**config.mk**
```make
export PLATFORM = ihp-sg13g2
export DESIGN_NAME = reg_adcfifo_burst
export DESIGN_NICKNAME = d
export VERILOG_FILES = /design/src/rtl/reg_adcfifo_burst.sv
export SDC_FILE = /design/constraint.sdc
export NUM_CORES = 1
export LEC_CHECK = 0
export BUFFER_PORTS_ARGS = -buffer_cell sg13g2_buf_2
export CAP_MARGIN = 20
export CORE_MARGIN = 20
export CORE_UTILIZATION = 52
export CTS_BUF_LIST = sg13g2_buf_8
export DETAILED_ROUTE_END_ITERATION = 6
export PLACE_DENSITY = 0.76
export SLEW_MARGIN = 20
export SYNTH_ARGS = -nofsm -noshare
export SYNTH_HDL_FRONTEND = slang
export SYNTH_SLANG_ARGS = --single-unit
```
**constraint.sdc**
```tcl
create_clock -name clk_usb -period 1.5 [get_ports clk_usb]
set_clock_uncertainty 0.2 [all_clocks]
set_input_delay 0.075 -clock clk_usb [delete_from_list [all_inputs] [get_ports clk_usb]]
set_output_delay 0.075 -clock clk_usb [all_outputs]
set_load 0.05 [all_outputs]
```
**src/rtl/reg_adcfifo_burst.sv**
```systemverilog
// reg_adcfifo_burst: USB register front end serialising multi-byte words from one of several ADC FIFOs
// Ports: clk_usb/reset (sync, active-high); reg_* USB register bus (reg_datao combinational, 0 when idle);
//        fifo_empty/fifo_data/fifo_rd_en per-channel FIFO read side; underflow_flag sticky empty-read flag.
// Registers: READ streams the prefetched word LSB first, CTRL selects channel / clears stats, STAT reports flags and counters.
module reg_adcfifo_burst #(
   parameter int pBYTECNT_SIZE = 7,
   parameter int pCHANNELS = 2,
   parameter int pWORD_BYTES = 4,
   parameter logic [7:0] pADDR_READ = 8'h03,
   parameter logic [7:0] pADDR_CTRL = 8'h60,
   parameter logic [7:0] pADDR_STAT = 8'h61
) (
   input  logic                               clk_usb,
   input  logic                               reset,
   input  logic [7:0]                         reg_address,
   input  logic [pBYTECNT_SIZE-1:0]           reg_bytecnt,
   input  logic [7:0]                         reg_datai,
   output logic [7:0]                         reg_datao,
   input  logic                               reg_read,
   input  logic                               reg_write,
   input  logic [pCHANNELS-1:0]               fifo_empty,
   input  logic [pCHANNELS*pWORD_BYTES*8-1:0] fifo_data,
   output logic [pCHANNELS-1:0]               fifo_rd_en,
   output logic                               underflow_flag
);
   localparam int WW = pWORD_BYTES * 8;
   typedef enum logic [1:0] {IDLE, FETCH, WAIT, HOLD} state_t;
   state_t state, state_nx;
   logic [3:0] ch_sel;
   logic [WW-1:0] word_buf, word_in;
   logic [2:0] byte_idx;
   logic [31:0] words_read, bc;
   logic [7:0] underflow_count, stat_byte, cur_byte;
   logic [pCHANNELS-1:0] ch_mask;
   logic read_d, armed, arm_hold;
   logic ctrl_wr, ch_new, clr, consume, good, uflow, last, cur_empty, rd_valid;
   logic unused_bits;
   assign unused_bits = ^reg_datai[7:5];
   always_comb begin
      ch_mask = pCHANNELS'(1) << ch_sel;
      cur_empty = |(fifo_empty & ch_mask);
      word_in = '0;
      for (int i = 0; i < pCHANNELS; i++)
         if (32'(ch_sel) == i) word_in = fifo_data[i*WW +: WW];
      cur_byte = '0;
      for (int i = 0; i < pWORD_BYTES; i++)
         if (32'(byte_idx) == i) cur_byte = word_buf[i*8 +: 8];
      ctrl_wr = reg_write && reg_address == pADDR_CTRL && reg_bytecnt == '0;
      // Only a different, existing channel forces a discard; out-of-range selects are dropped.
      ch_new = ctrl_wr && 32'(reg_datai[3:0]) < pCHANNELS && reg_datai[3:0] != ch_sel;
      clr = ctrl_wr && reg_datai[4];
      // A byte is delivered only if the strobe began while a word was held and is still held at the falling edge.
      consume = read_d && !reg_read && armed;
      good = consume && arm_hold && state == HOLD;
      uflow = consume && !good;
      last = byte_idx == 3'(pWORD_BYTES - 1);
      rd_valid = state == HOLD && (read_d ? arm_hold : 1'b1);
      fifo_rd_en = (state == FETCH) ? ch_mask : '0;
      bc = 32'(reg_bytecnt);
      stat_byte = (bc == 0) ? {underflow_flag, state == HOLD, cur_empty, 5'b0} :
                  (bc == 1) ? underflow_count :
                  (bc == 2) ? words_read[7:0] :
                  (bc == 3) ? words_read[15:8] :
                  (bc == 4) ? words_read[23:16] :
                  (bc == 5) ? words_read[31:24] : 8'h00;
      reg_datao = !reg_read ? 8'h00 :
                  (reg_address == pADDR_READ) ? (rd_valid ? cur_byte : 8'h00) :
                  (reg_address == pADDR_CTRL) ? {4'b0, ch_sel} :
                  (reg_address == pADDR_STAT) ? stat_byte : 8'h00;
   end
   always_comb begin
      state_nx = state;
      case (state)
         IDLE:    state_nx = (!cur_empty && !ch_new) ? FETCH : IDLE;
         FETCH:   state_nx = ch_new ? IDLE : WAIT;
         WAIT:    state_nx = ch_new ? IDLE : HOLD;
         HOLD:    state_nx = (ch_new || (good && last)) ? IDLE : HOLD;
         default: state_nx = IDLE;
      endcase
   end
   always_ff @(posedge clk_usb) begin
      if (reset) begin
         state <= IDLE;
         ch_sel <= '0;
         word_buf <= '0;
         byte_idx <= '0;
         words_read <= '0;
         underflow_count <= '0;
         underflow_flag <= 1'b0;
         read_d <= 1'b0;
         armed <= 1'b0;
         arm_hold <= 1'b0;
      end else begin
         state <= state_nx;
         read_d <= reg_read;
         if (reg_read && !read_d) begin
            armed <= reg_address == pADDR_READ;
            arm_hold <= state == HOLD;
         end else if (!reg_read) armed <= 1'b0;
         if (ch_new) ch_sel <= reg_datai[3:0];
         if (ch_new) begin
            word_buf <= '0;
            byte_idx <= '0;
         end else if (state == WAIT) begin
            word_buf <= word_in;
            byte_idx <= '0;
         end else if (good) byte_idx <= byte_idx + 3'd1;
         // Words popped are counted in WAIT even if a channel switch discards them there.
         words_read <= clr ? '0 : (state == WAIT) ? words_read + 32'd1 : words_read;
         underflow_count <= clr ? '0 : (uflow && underflow_count != 8'hFF) ? underflow_count + 8'd1 : underflow_count;
         underflow_flag <= clr ? 1'b0 : (uflow | underflow_flag);
      end
   end
endmodule

```
==> flow_summary.json, run 1 <==
{
  "status": "finished, violations left",
  "failed_checks": "fanout limit, setup timing",
  "ys.flop_type": "dfrbpq_1",
  "overflow": 0,
  "core_area_um2": 17200,
  "cp_max_fo": 6,
  "dr.pass1.iters": 5,
  "p_switching_uw": 862,
  "start_util_pct": 54.7,
  "area_growth_pct": 40.1,
  "cts_max_level": 4,
  "grt_pass1_wl_um": 36900,
  "synthesis.instances": 565,
  "post_synth.cell_area_avg_um2": 16.7,
  "yosysTopAreaCellShare_pct": 44.3,
  "detailroute.wirelength.metal4_um": 1610,
  "crit_type": "reg2out",
  "max_freq_mhz": 647,
  "layout.nets": 998,
  "port_buffers": 100,
  "viasPerCell": 5.93,
  "utilization_pct": 76.6,
  "ys_seq_elements": 85,
  "tightest_slew_ps": 328,
  "wl_metal2_um": 12300,
  "switching_share_pct": 16.8,
  "num_io_pins": 104,
  "required_ps": 1220,
  "grt_max_degree": 17,
  "cts-root-buf": "buf_8",
  "power_density_nw_per_um2": 389,
  "die_w_um": 175,
  "die-area_um2": 30500,
  "synth_warnings": 1,
  "synthTopCellsByCount": "dfrbpq_1, nand2_1, nand3_1, nor2_1",
  "wl_metal3_um": 10000,
  "pwr-share-comb_pct": 9.7,
  "rsz0062_at_grt": "true",
  "min_period_ps": 1550,
  "maxCapViolCount": 0,
  "worstPathArrival_ps": 1270,
  "finalWeightedCongestion": 0.579,
  "n_tap_cell": 0,
  "p_leak_nw": 362,
  "clock_path_buffers": 2,
  "synth_cell_types": 35,
  "drt-total-wl_um": 24000,
  "wl_per_cell_um": 26.2,
  "startpoint_type": "register",
  "whs_ps": 11.1,
  "fillers": 669,
  "cts_tree": "built",
  "hp-start": "fifo_empty[1]",
  "yosysTopAreaCell": "dfrbpq_1",
  "ys_seq_area_share_pct": 44.3,
  "dp_slack_ps": 0.139,
  "cts.sinks": 85,
  "fp-row-count": 34,
  "drive_above_1_share_pct": 20.2,
  "p_seq_share_pct": 61.9,
  "vdd_drop_max_v": 0.00652,
  "timing.setup.tns_ps": -167,
  "antennaDiodeCount": 0,
  "die_y_um": 175,
  "cts.clk_slew.worst_paths_ps": 30,
  "syn_area_um2": 9410,
  "hold_class": "in2reg",
  "postRouteAntennaNets": 0,
  "pwr-share-clk_pct": 28.5,
  "instances_no_fill": 914,
  "antenna_found_initial": 0,
  "setup_viol": 5,
  "vias": 5416,
  "grt_pass1_vias": 5399,
  "layout_setup_ws_ps": -45.6,
  "yosysMostFrequentCell": "dfrbpq_1",
  "relSlewSlack_pct": 86.9,
  "dp_hpwl_um": 17100,
  "cp-end-kind": "primary output",
  "drv_fanout": 1,
  "worstReg2RegStart": "state[1]",
  "drc": 0,
  "numCtsBuffers": 17,
  "period_share_pct": 103,
  "dp.cells": 806,
  "grt_use_total_pct": 10.5,
  "maxSlewViolCount": 0,
  "internal-power_mw": 4.26,
  "finalHoldViolations": 0,
  "cp-startpoint": "state[1]",
  "drt_iter0_drc": 311,
  "clock_latency_ps": 220,
  "synthTopCellsByArea": "dfrbpq_1, mux2_1, nand3_1"
}
## timing repair
item	in CTS	in global routing
endpoints found under the setup margin	8	57
setup buffers	6	6
pin swaps	3	13
resized for setup	9	45
hold buffers	68	0
hold endpoints to repair	36	0
## power by group through the flow
stage          registers [mW]  logic, mW  clock network [mW]
3_3_place_gp             3.20      0.341                   0
2_1_floorplan            3.19      0.213                   0
3_5_place_dp             3.20      0.354                   0
5_1_grt                  3.17      0.533                1.56
6_report                 3.17      0.496                1.46
4_1_cts                  3.17      0.466                1.48
## state kept, by name, summed over array words and instances, names as in the netlist
register	count
underflow_flag	1
words_read	32
arm_hold	1
ch_sel	4
word_buf	32
underflow_count	8
read_d	1
state	2
byte_idx	3
armed	1
## worst max-delay path, stage by stage, from the launching register on
cell	delay (ps)
dfrbpq_1	190
buf_2	80
and2_2	110
o21ai_1	70
nor3_2	100
buf_2	140
a22oi_1	70
o21ai_1	120
buf_4	160
## path summary, 6_finish.rpt
check | end | slack [ps] | depth (start not counted)
max | reg_datao[2] | -50 | 8
min | state[0] | 10 | 5
max reg2reg | words_read[27] | 20 | 9
min reg2reg | word_buf[28] | 100 | 2
## cell usage in the layout (no fill, tap or decap), types with 9 or more instances in the layout
cell,synthesis,layout
nor3_1,17,14
buf_4,8,11
and2_1,10,9
xor2_1,29,29
nor2_1,48,47
o21ai_1,17,17
mux2_1,46,45
dlygate4sd3_1,0,68
inv_1,13,23
nand3_1,54,54
buf_1,25,77
buf_2,9,118
a21oi_1,46,45
nand4_1,18,18
nand2_1,60,56
a22oi_1,13,13
buf_8,5,27
tiehi,1,85
dfrbpq_1,85,81
## final cells by class
| class | count | area (µm²) | area share (%) |
|---|---|---|---|
| clock buffer | 17 | 401 | 3.04 |
| clock inverter | 11 | 59.9 | 0.454 |
| inverter | 13 | 72.6 | 0.551 |
| multi-input combinational | 419 | 4720 | 35.8 |
| sequential | 85 | 4170 | 31.6 |
| tie | 85 | 617 | 4.68 |
| timing repair buffer | 284 | 3140 | 23.8 |
## kinds of logic (layout without fill, tap and decap cells)
logic type / count (synthesis) / after routing / share of synthesized area [%]
simple gates: 249 / 249 / 23.7
compound gates: 79 / 79 / 8.02
other cells: 1 / 85 / 0.0771
xor+xnor: 36 / 36 / 5.55
flops: 85 / 85 / 44.3
mux: 55 / 55 / 12.3
buf+inv: 60 / 325 / 6.04
## stage by stage
step           total power, mW  cell area [µm²]
2_1_floorplan             3.40            10000
3_3_place_gp              3.54            11300
4_1_cts                   5.11            12900
6_report                  5.13            13200
5_1_grt                   5.26            13200
3_5_place_dp              3.55            11300
## metal layers
layer / GRT usage [%] / part of all wire [%] / vias up
Metal5: 0 / 0.14 / -
Metal4: 0.354 / 6.7 / 5
Metal3: 15.4 / 42 / 250
Metal2: 27.6 / 51 / 2500
Metal1: - / - / 2661
(Power assumes the default switching activity.)
==> run 2, diff against run 1 <==
--- a/config.mk
+++ b/config.mk
@@ -7,11 +7,13 @@
 export LEC_CHECK = 0
 export BUFFER_PORTS_ARGS = -buffer_cell sg13g2_buf_2
 export CAP_MARGIN = 20
+export CELL_PAD_IN_SITES_DETAIL_PLACEMENT = 1
+export CELL_PAD_IN_SITES_GLOBAL_PLACEMENT = 2
 export CORE_MARGIN = 20
-export CORE_UTILIZATION = 52
+export CORE_UTILIZATION = 34
 export CTS_BUF_LIST = sg13g2_buf_8
 export DETAILED_ROUTE_END_ITERATION = 6
-export PLACE_DENSITY = 0.76
+export PLACE_DENSITY = 0.75
 export SLEW_MARGIN = 20
 export SYNTH_ARGS = -nofsm -noshare
 export SYNTH_HDL_FRONTEND = slang
==> flow_summary.json, run 2 (same netlist as run 1, synthesis figures left out) <==
{
  "dp_hpwl_um": 18800,
  "cts_max_level": 4,
  "overflow": 0,
  "tightest_slew_ps": 225,
  "drt-total-wl_um": 25300,
  "startpoint_type": "input port",
  "clock_latency_ps": 230,
  "maxCapViolCount": 0,
  "drt_iter0_drc": 199,
  "cts.clk_slew.worst_paths_ps": 30,
  "timing.setup.tns_ps": 0,
  "cts_tree": "built",
  "core_area_um2": 27000,
  "cp-end-kind": "primary output",
  "numCtsBuffers": 17,
  "postRouteAntennaNets": 0,
  "power_density_nw_per_um2": 391,
  "start_util_pct": 34.9,
  "relSlewSlack_pct": 91.0,
  "critPathMaxStageDelay_ps": 240,
  "die_w_um": 206,
  "critPathBufInv": 3,
  "crit_type": "in2out",
  "setup_viol": 0,
  "drv_fanout": 1,
  "drc": 0,
  "port_buffers": 100,
  "die_y_um": 206,
  "detailroute.wirelength.metal4_um": 289,
  "grt_pass1_wl_um": 37500,
  "n_tap_cell": 0,
  "area_growth_pct": 40.3,
  "finalHoldViolations": 0,
  "reg_top3": "word_buf: 32 flops, words_read: 32 flops, underflow_count: 8 flops",
  "vias": 4990,
  "dr.pass1.iters": 4,
  "die-area_um2": 42600,
  "finalWeightedCongestion": 0.571,
  "status": "finished, violations left",
  "wl_per_cell_um": 28.3,
  "crit_top_cell": "buf_2",
  "maxSlewViolCount": 0,
  "failed_checks": "fanout limit",
  "grt_max_degree": 17,
  "fp-row-count": 43,
  "cts-root-buf": "buf_8",
  "hold_class": "in2reg",
  "viasPerCell": 5.57,
  "wl_metal2_um": 14400,
  "drive_above_1_share_pct": 20.8,
  "layout.cells.most_common": "buf_2",
  "cp_max_fo": 6,
  "wl_metal3_um": 10700,
  "finalPower_mw": 5.17,
  "final_cell_mix": "buf_2, tiehi, dfrbpq_1",
  "worstPathArrival_ps": 1180,
  "max_freq_mhz": 687,
  "cts.sinks": 85,
  "num_io_pins": 104,
  "crit_family": "simple AND/OR/NAND/NOR gates",
  "antennaDiodeCount": 0,
  "worstHoldPathCells": 3,
  "required_ps": 1220,
  "clock_path_buffers": 2,
  "grt_use_total_pct": 7.84,
  "rsz0062_at_grt": "true",
  "period_share_pct": 97.0,
  "min_period_ps": 1450,
  "crit_cells": 8,
  "antenna_found_initial": 0,
  "reg2reg_depth": 8,
  "p_leak_nw": 859,
  "crit_path_top_delay_cell": "or4_1",
  "fillers": 1861,
  "vdd_drop_max_v": 0.0192,
  "layout.nets": 980,
  "crit_chain": "buf_2 -> or4_1 -> or2_1 -> nor3_1 -> buf_2 -> nand2_1 -> o21ai_1 -> buf_4",
  "grt_pass1_vias": 5314
}
[run 2: worst paths after layout]
check / start / to / slack, ps
max: reg_bytecnt[6] / reg_datao[0] / 50
max reg2reg: words_read[5] / words_read[23] / 60
min reg2reg: word_buf[27] / word_buf[27] / 90
min: reg_read / read_d / 30
[run 2: area by class of cell]
class	count	area [µm²]	share of cell area (%)
inverter	13	70.8	0.536
clock inverter	11	59.9	0.453
tie	85	617	4.67
sequential	85	4190	31.7
timing repair buffer	266	3160	23.9
clock buffer	17	401	3.04
multi-input combinational	419	4710	35.7
[run 2: timing repair]
action | CTS | global route
hold buffers | 70 | 0
gates resized for setup | 9 | 35
pin swaps | 4 | 25
endpoints found under the hold margin | 38 | 0
endpoints found under the setup margin | 14 | 32
setup buffers | 2 | 4
[run 2: tightest hold or removal path, cell delays in order]
cell,delay (ps)
buf_2,80
inv_1,170
nor2_1,100
[run 2: stage by stage]
stage                     util, %  hold WS [ps]  cell area [µm²]  setup WS (ps)  instances
final                        48.9          34.2            13200           45.4        896
after global routing         48.9          54.0            13200          -40.6        896
after CTS                    48.2          10.4            13000          -32.1        893
after detailed placement     42.0          52.6            11300          -32.9        793
after global placement       42.0          47.4            11300          -12.4        793
after floorplan                 -         -72.3            10000          -52.9        649
[run 2: where the power goes]
part	switching [mW]	total, mW	internal (mW)
sequential	0.0256	3.17	3.15
combinational	0.222	0.505	0.283
clock	0.643	1.49	0.848
[run 2: metal layers]
metal,vias to the layer above,share of wire [%],track usage [%]
Metal1,2626,-,-
Metal2,2307,57,20.5
Metal3,55,42,11.8
Metal4,2,1.1,0.148
Metal5,-,0.043,0
==> run 3, diff against run 2 <==
--- a/config.mk
+++ b/config.mk
@@ -7,13 +7,14 @@
 export LEC_CHECK = 0
 export BUFFER_PORTS_ARGS = -buffer_cell sg13g2_buf_2
 export CAP_MARGIN = 20
-export CELL_PAD_IN_SITES_DETAIL_PLACEMENT = 1
+export CELL_PAD_IN_SITES_DETAIL_PLACEMENT = 2
 export CELL_PAD_IN_SITES_GLOBAL_PLACEMENT = 2
-export CORE_MARGIN = 20
+export CORE_MARGIN = 25
 export CORE_UTILIZATION = 34
 export CTS_BUF_LIST = sg13g2_buf_8
 export DETAILED_ROUTE_END_ITERATION = 6
 export PLACE_DENSITY = 0.75
+export SETUP_SLACK_MARGIN = 0.3
 export SLEW_MARGIN = 20
 export SYNTH_ARGS = -nofsm -noshare
 export SYNTH_HDL_FRONTEND = slang
==> flow_summary.json, run 3 (same netlist as run 1, synthesis figures left out) <==
{
  "max_freq_mhz": 578,
  "grt_pass1_wl_um": 49400,
  "p_switching_mw": 1.08,
  "cts_tree": "built",
  "relSlewSlack_pct": 90.0,
  "overflow": 0,
  "critPathMaxStageDelay_ps": 200,
  "vdd_drop_max_v": 0.0167,
  "pwr-share-clk_pct": 28.1,
  "pwr-share-comb_pct": 14.1,
  "worstPathArrival_ps": 1450,
  "die_w_um": 216,
  "layout_setup_ws_ps": -230,
  "failed_checks": "fanout limit, setup timing",
  "core_area_um2": 26900,
  "clock_path_buffers": 2,
  "vias": 5874,
  "finalHoldViolations": 0,
  "fp-row-count": 43,
  "wl_per_cell_um": 38.1,
  "crit_type": "reg2out",
  "internal-power_mw": 4.44,
  "port_buffers": 100,
  "antenna_found_initial": 0,
  "cts_max_level": 4,
  "crit_family": "compound AO/OA/AOI/OAI gates",
  "setup_viol": 41,
  "grt_max_degree": 17,
  "n_tap_cell": 0,
  "power_density_nw_per_um2": 369,
  "status": "finished, violations left",
  "grt_use_total_pct": 9.54,
  "start_util_pct": 35.0,
  "drive_above_1_share_pct": 35.2,
  "maxSlewViolCount": 0,
  "crit_path_top_delay_cell": "dfrbpq_2",
  "area_growth_pct": 58.9,
  "clock_latency_ps": 240,
  "critPathBufInv": 2,
  "num_io_pins": 104,
  "tightest_slew_ps": 251,
  "cp-end-kind": "primary output",
  "dp_hpwl_um": 21000,
  "cts.sinks": 85,
  "postRouteAntennaNets": 0,
  "cts-root-buf": "buf_8",
  "drt-total-wl_um": 36300,
  "min_period_ps": 1730,
  "die_y_um": 216,
  "maxCapViolCount": 0,
  "crit_chain": "and2_1 -> o21ai_1 -> nor3_2 -> buf_8 -> a22oi_1 -> o21ai_1 -> buf_4",
  "switching_share_pct": 19.5,
  "p_seq_share_pct": 57.8,
  "dr.pass1.iters": 4,
  "drv_fanout": 1,
  "drt_iter0_drc": 370,
  "startpoint_type": "register",
  "utilization_pct": 55.5,
  "drc": 0,
  "p_leak_nw": 864,
  "numCtsBuffers": 17,
  "layout.cells.most_common": "buf_2",
  "viasPerCell": 6.17,
  "cts.clk_slew.worst_paths_ps": 30,
  "rsz0062_at_grt": "true",
  "finalWeightedCongestion": 0.554,
  "period_share_pct": 115,
  "layout.nets": 1036,
  "cp_max_fo": 4,
  "final_cell_mix": "buf_2, tiehi, buf_1",
  "required_ps": 1220,
  "hold_class": "in2reg",
  "reg_top3": "word_buf: 32 flops, words_read: 32 flops, underflow_count: 8 flops",
  "grt_pass1_vias": 5972,
  "timing.setup.tns_ps": -2550,
  "antennaDiodeCount": 0,
  "die-area_um2": 46800,
  "crit_top_cell": "o21ai_1"
}
[run 3: cell types whose count changed in the layout (fill, tap and decap cells not counted), moves of 10 or more]
cell     delta
nor2_1     -12
a21oi_2    +32
a21oi_1    -32
buf_16     +15
nor2_2     +12
buf_2      +13
buf_1      +10
nand2_1    -41
buf_8      +18
nand2_2    +41
[run 3: cell type report]
| type | instances | area, µm² |
|---|---|---|
| fillers | 1594 | 12000 |
| multi-input cells | 419 | 5160 |
| repair buffers | 322 | 4450 |
| flip-flops and latches | 85 | 4190 |
| tie cells | 85 | 617 |
| clock buffers | 17 | 401 |
| inverters | 13 | 72.6 |
| clock inverters | 11 | 59.9 |
[run 3: stage by stage]
stage / total power [mW] / hold WS [ps] / instances / area [µm²] / setup WS, ps
floorplan: 3.41 / -72.3 / 649 / 10100 / -51.8
global placement: 3.57 / 36.2 / 792 / 11400 / -74.2
detailed placement: 3.59 / 47.1 / 794 / 11400 / -374
CTS: 5.37 / -4.69 / 934 / 14600 / -30.4
global route: 5.66 / 33.4 / 952 / 14900 / -292
finish: 5.51 / 24.0 / 952 / 14900 / -230
[run 3: per-layer routing]
metal	wire length [µm]	up-vias	part of all wire [%]	track usage, %
Metal1	-	2748	-	-
Metal2	21800	2913	60	27.7
Metal3	12100	213	33	11.6
Metal4	2390	0	6.6	0.812
Metal5	0	-	0	0
[run 3: repair_timing]
action	CTS	global route
hold endpoints to repair	36	0
hold buffers	67	0
cloned	0	0
setup endpoints to repair	91	91
pin swaps	81	36
setup buffers	45	18
gates resized for setup	200	35
[run 3: worst register-to-register path: cells and delay by family (launching register included)]
kind	cells	stage delay (ps)
flip-flops	1	190
buffers and inverters	10	810
AND/OR/NAND/NOR	2	190
AO/OA/AOI/OAI	1	70
[run 3: power by group through the flow]
stage / logic [mW] / registers [mW] / clock network (mW)
floorplan: 0.225 / 3.19 / 0
finish: 0.779 / 3.19 / 1.55
global placement: 0.368 / 3.20 / 0
detailed placement: 0.386 / 3.20 / 0
CTS: 0.685 / 3.18 / 1.51
global route: 0.819 / 3.19 / 1.66
[run 3: final timing paths]
| path | startpoint | to | slack [ps] | cells after the start |
|---|---|---|---|---|
| worst min-delay path | reg_address[5] | armed | 20 | 4 |
| worst max-delay path | state[0] | reg_datao[0] | -230 | 7 |
| worst max register to register | state[0] | word_buf[8] | -80 | 13 |
| worst min register to register | word_buf[10] | word_buf[10] | 110 | 2 |
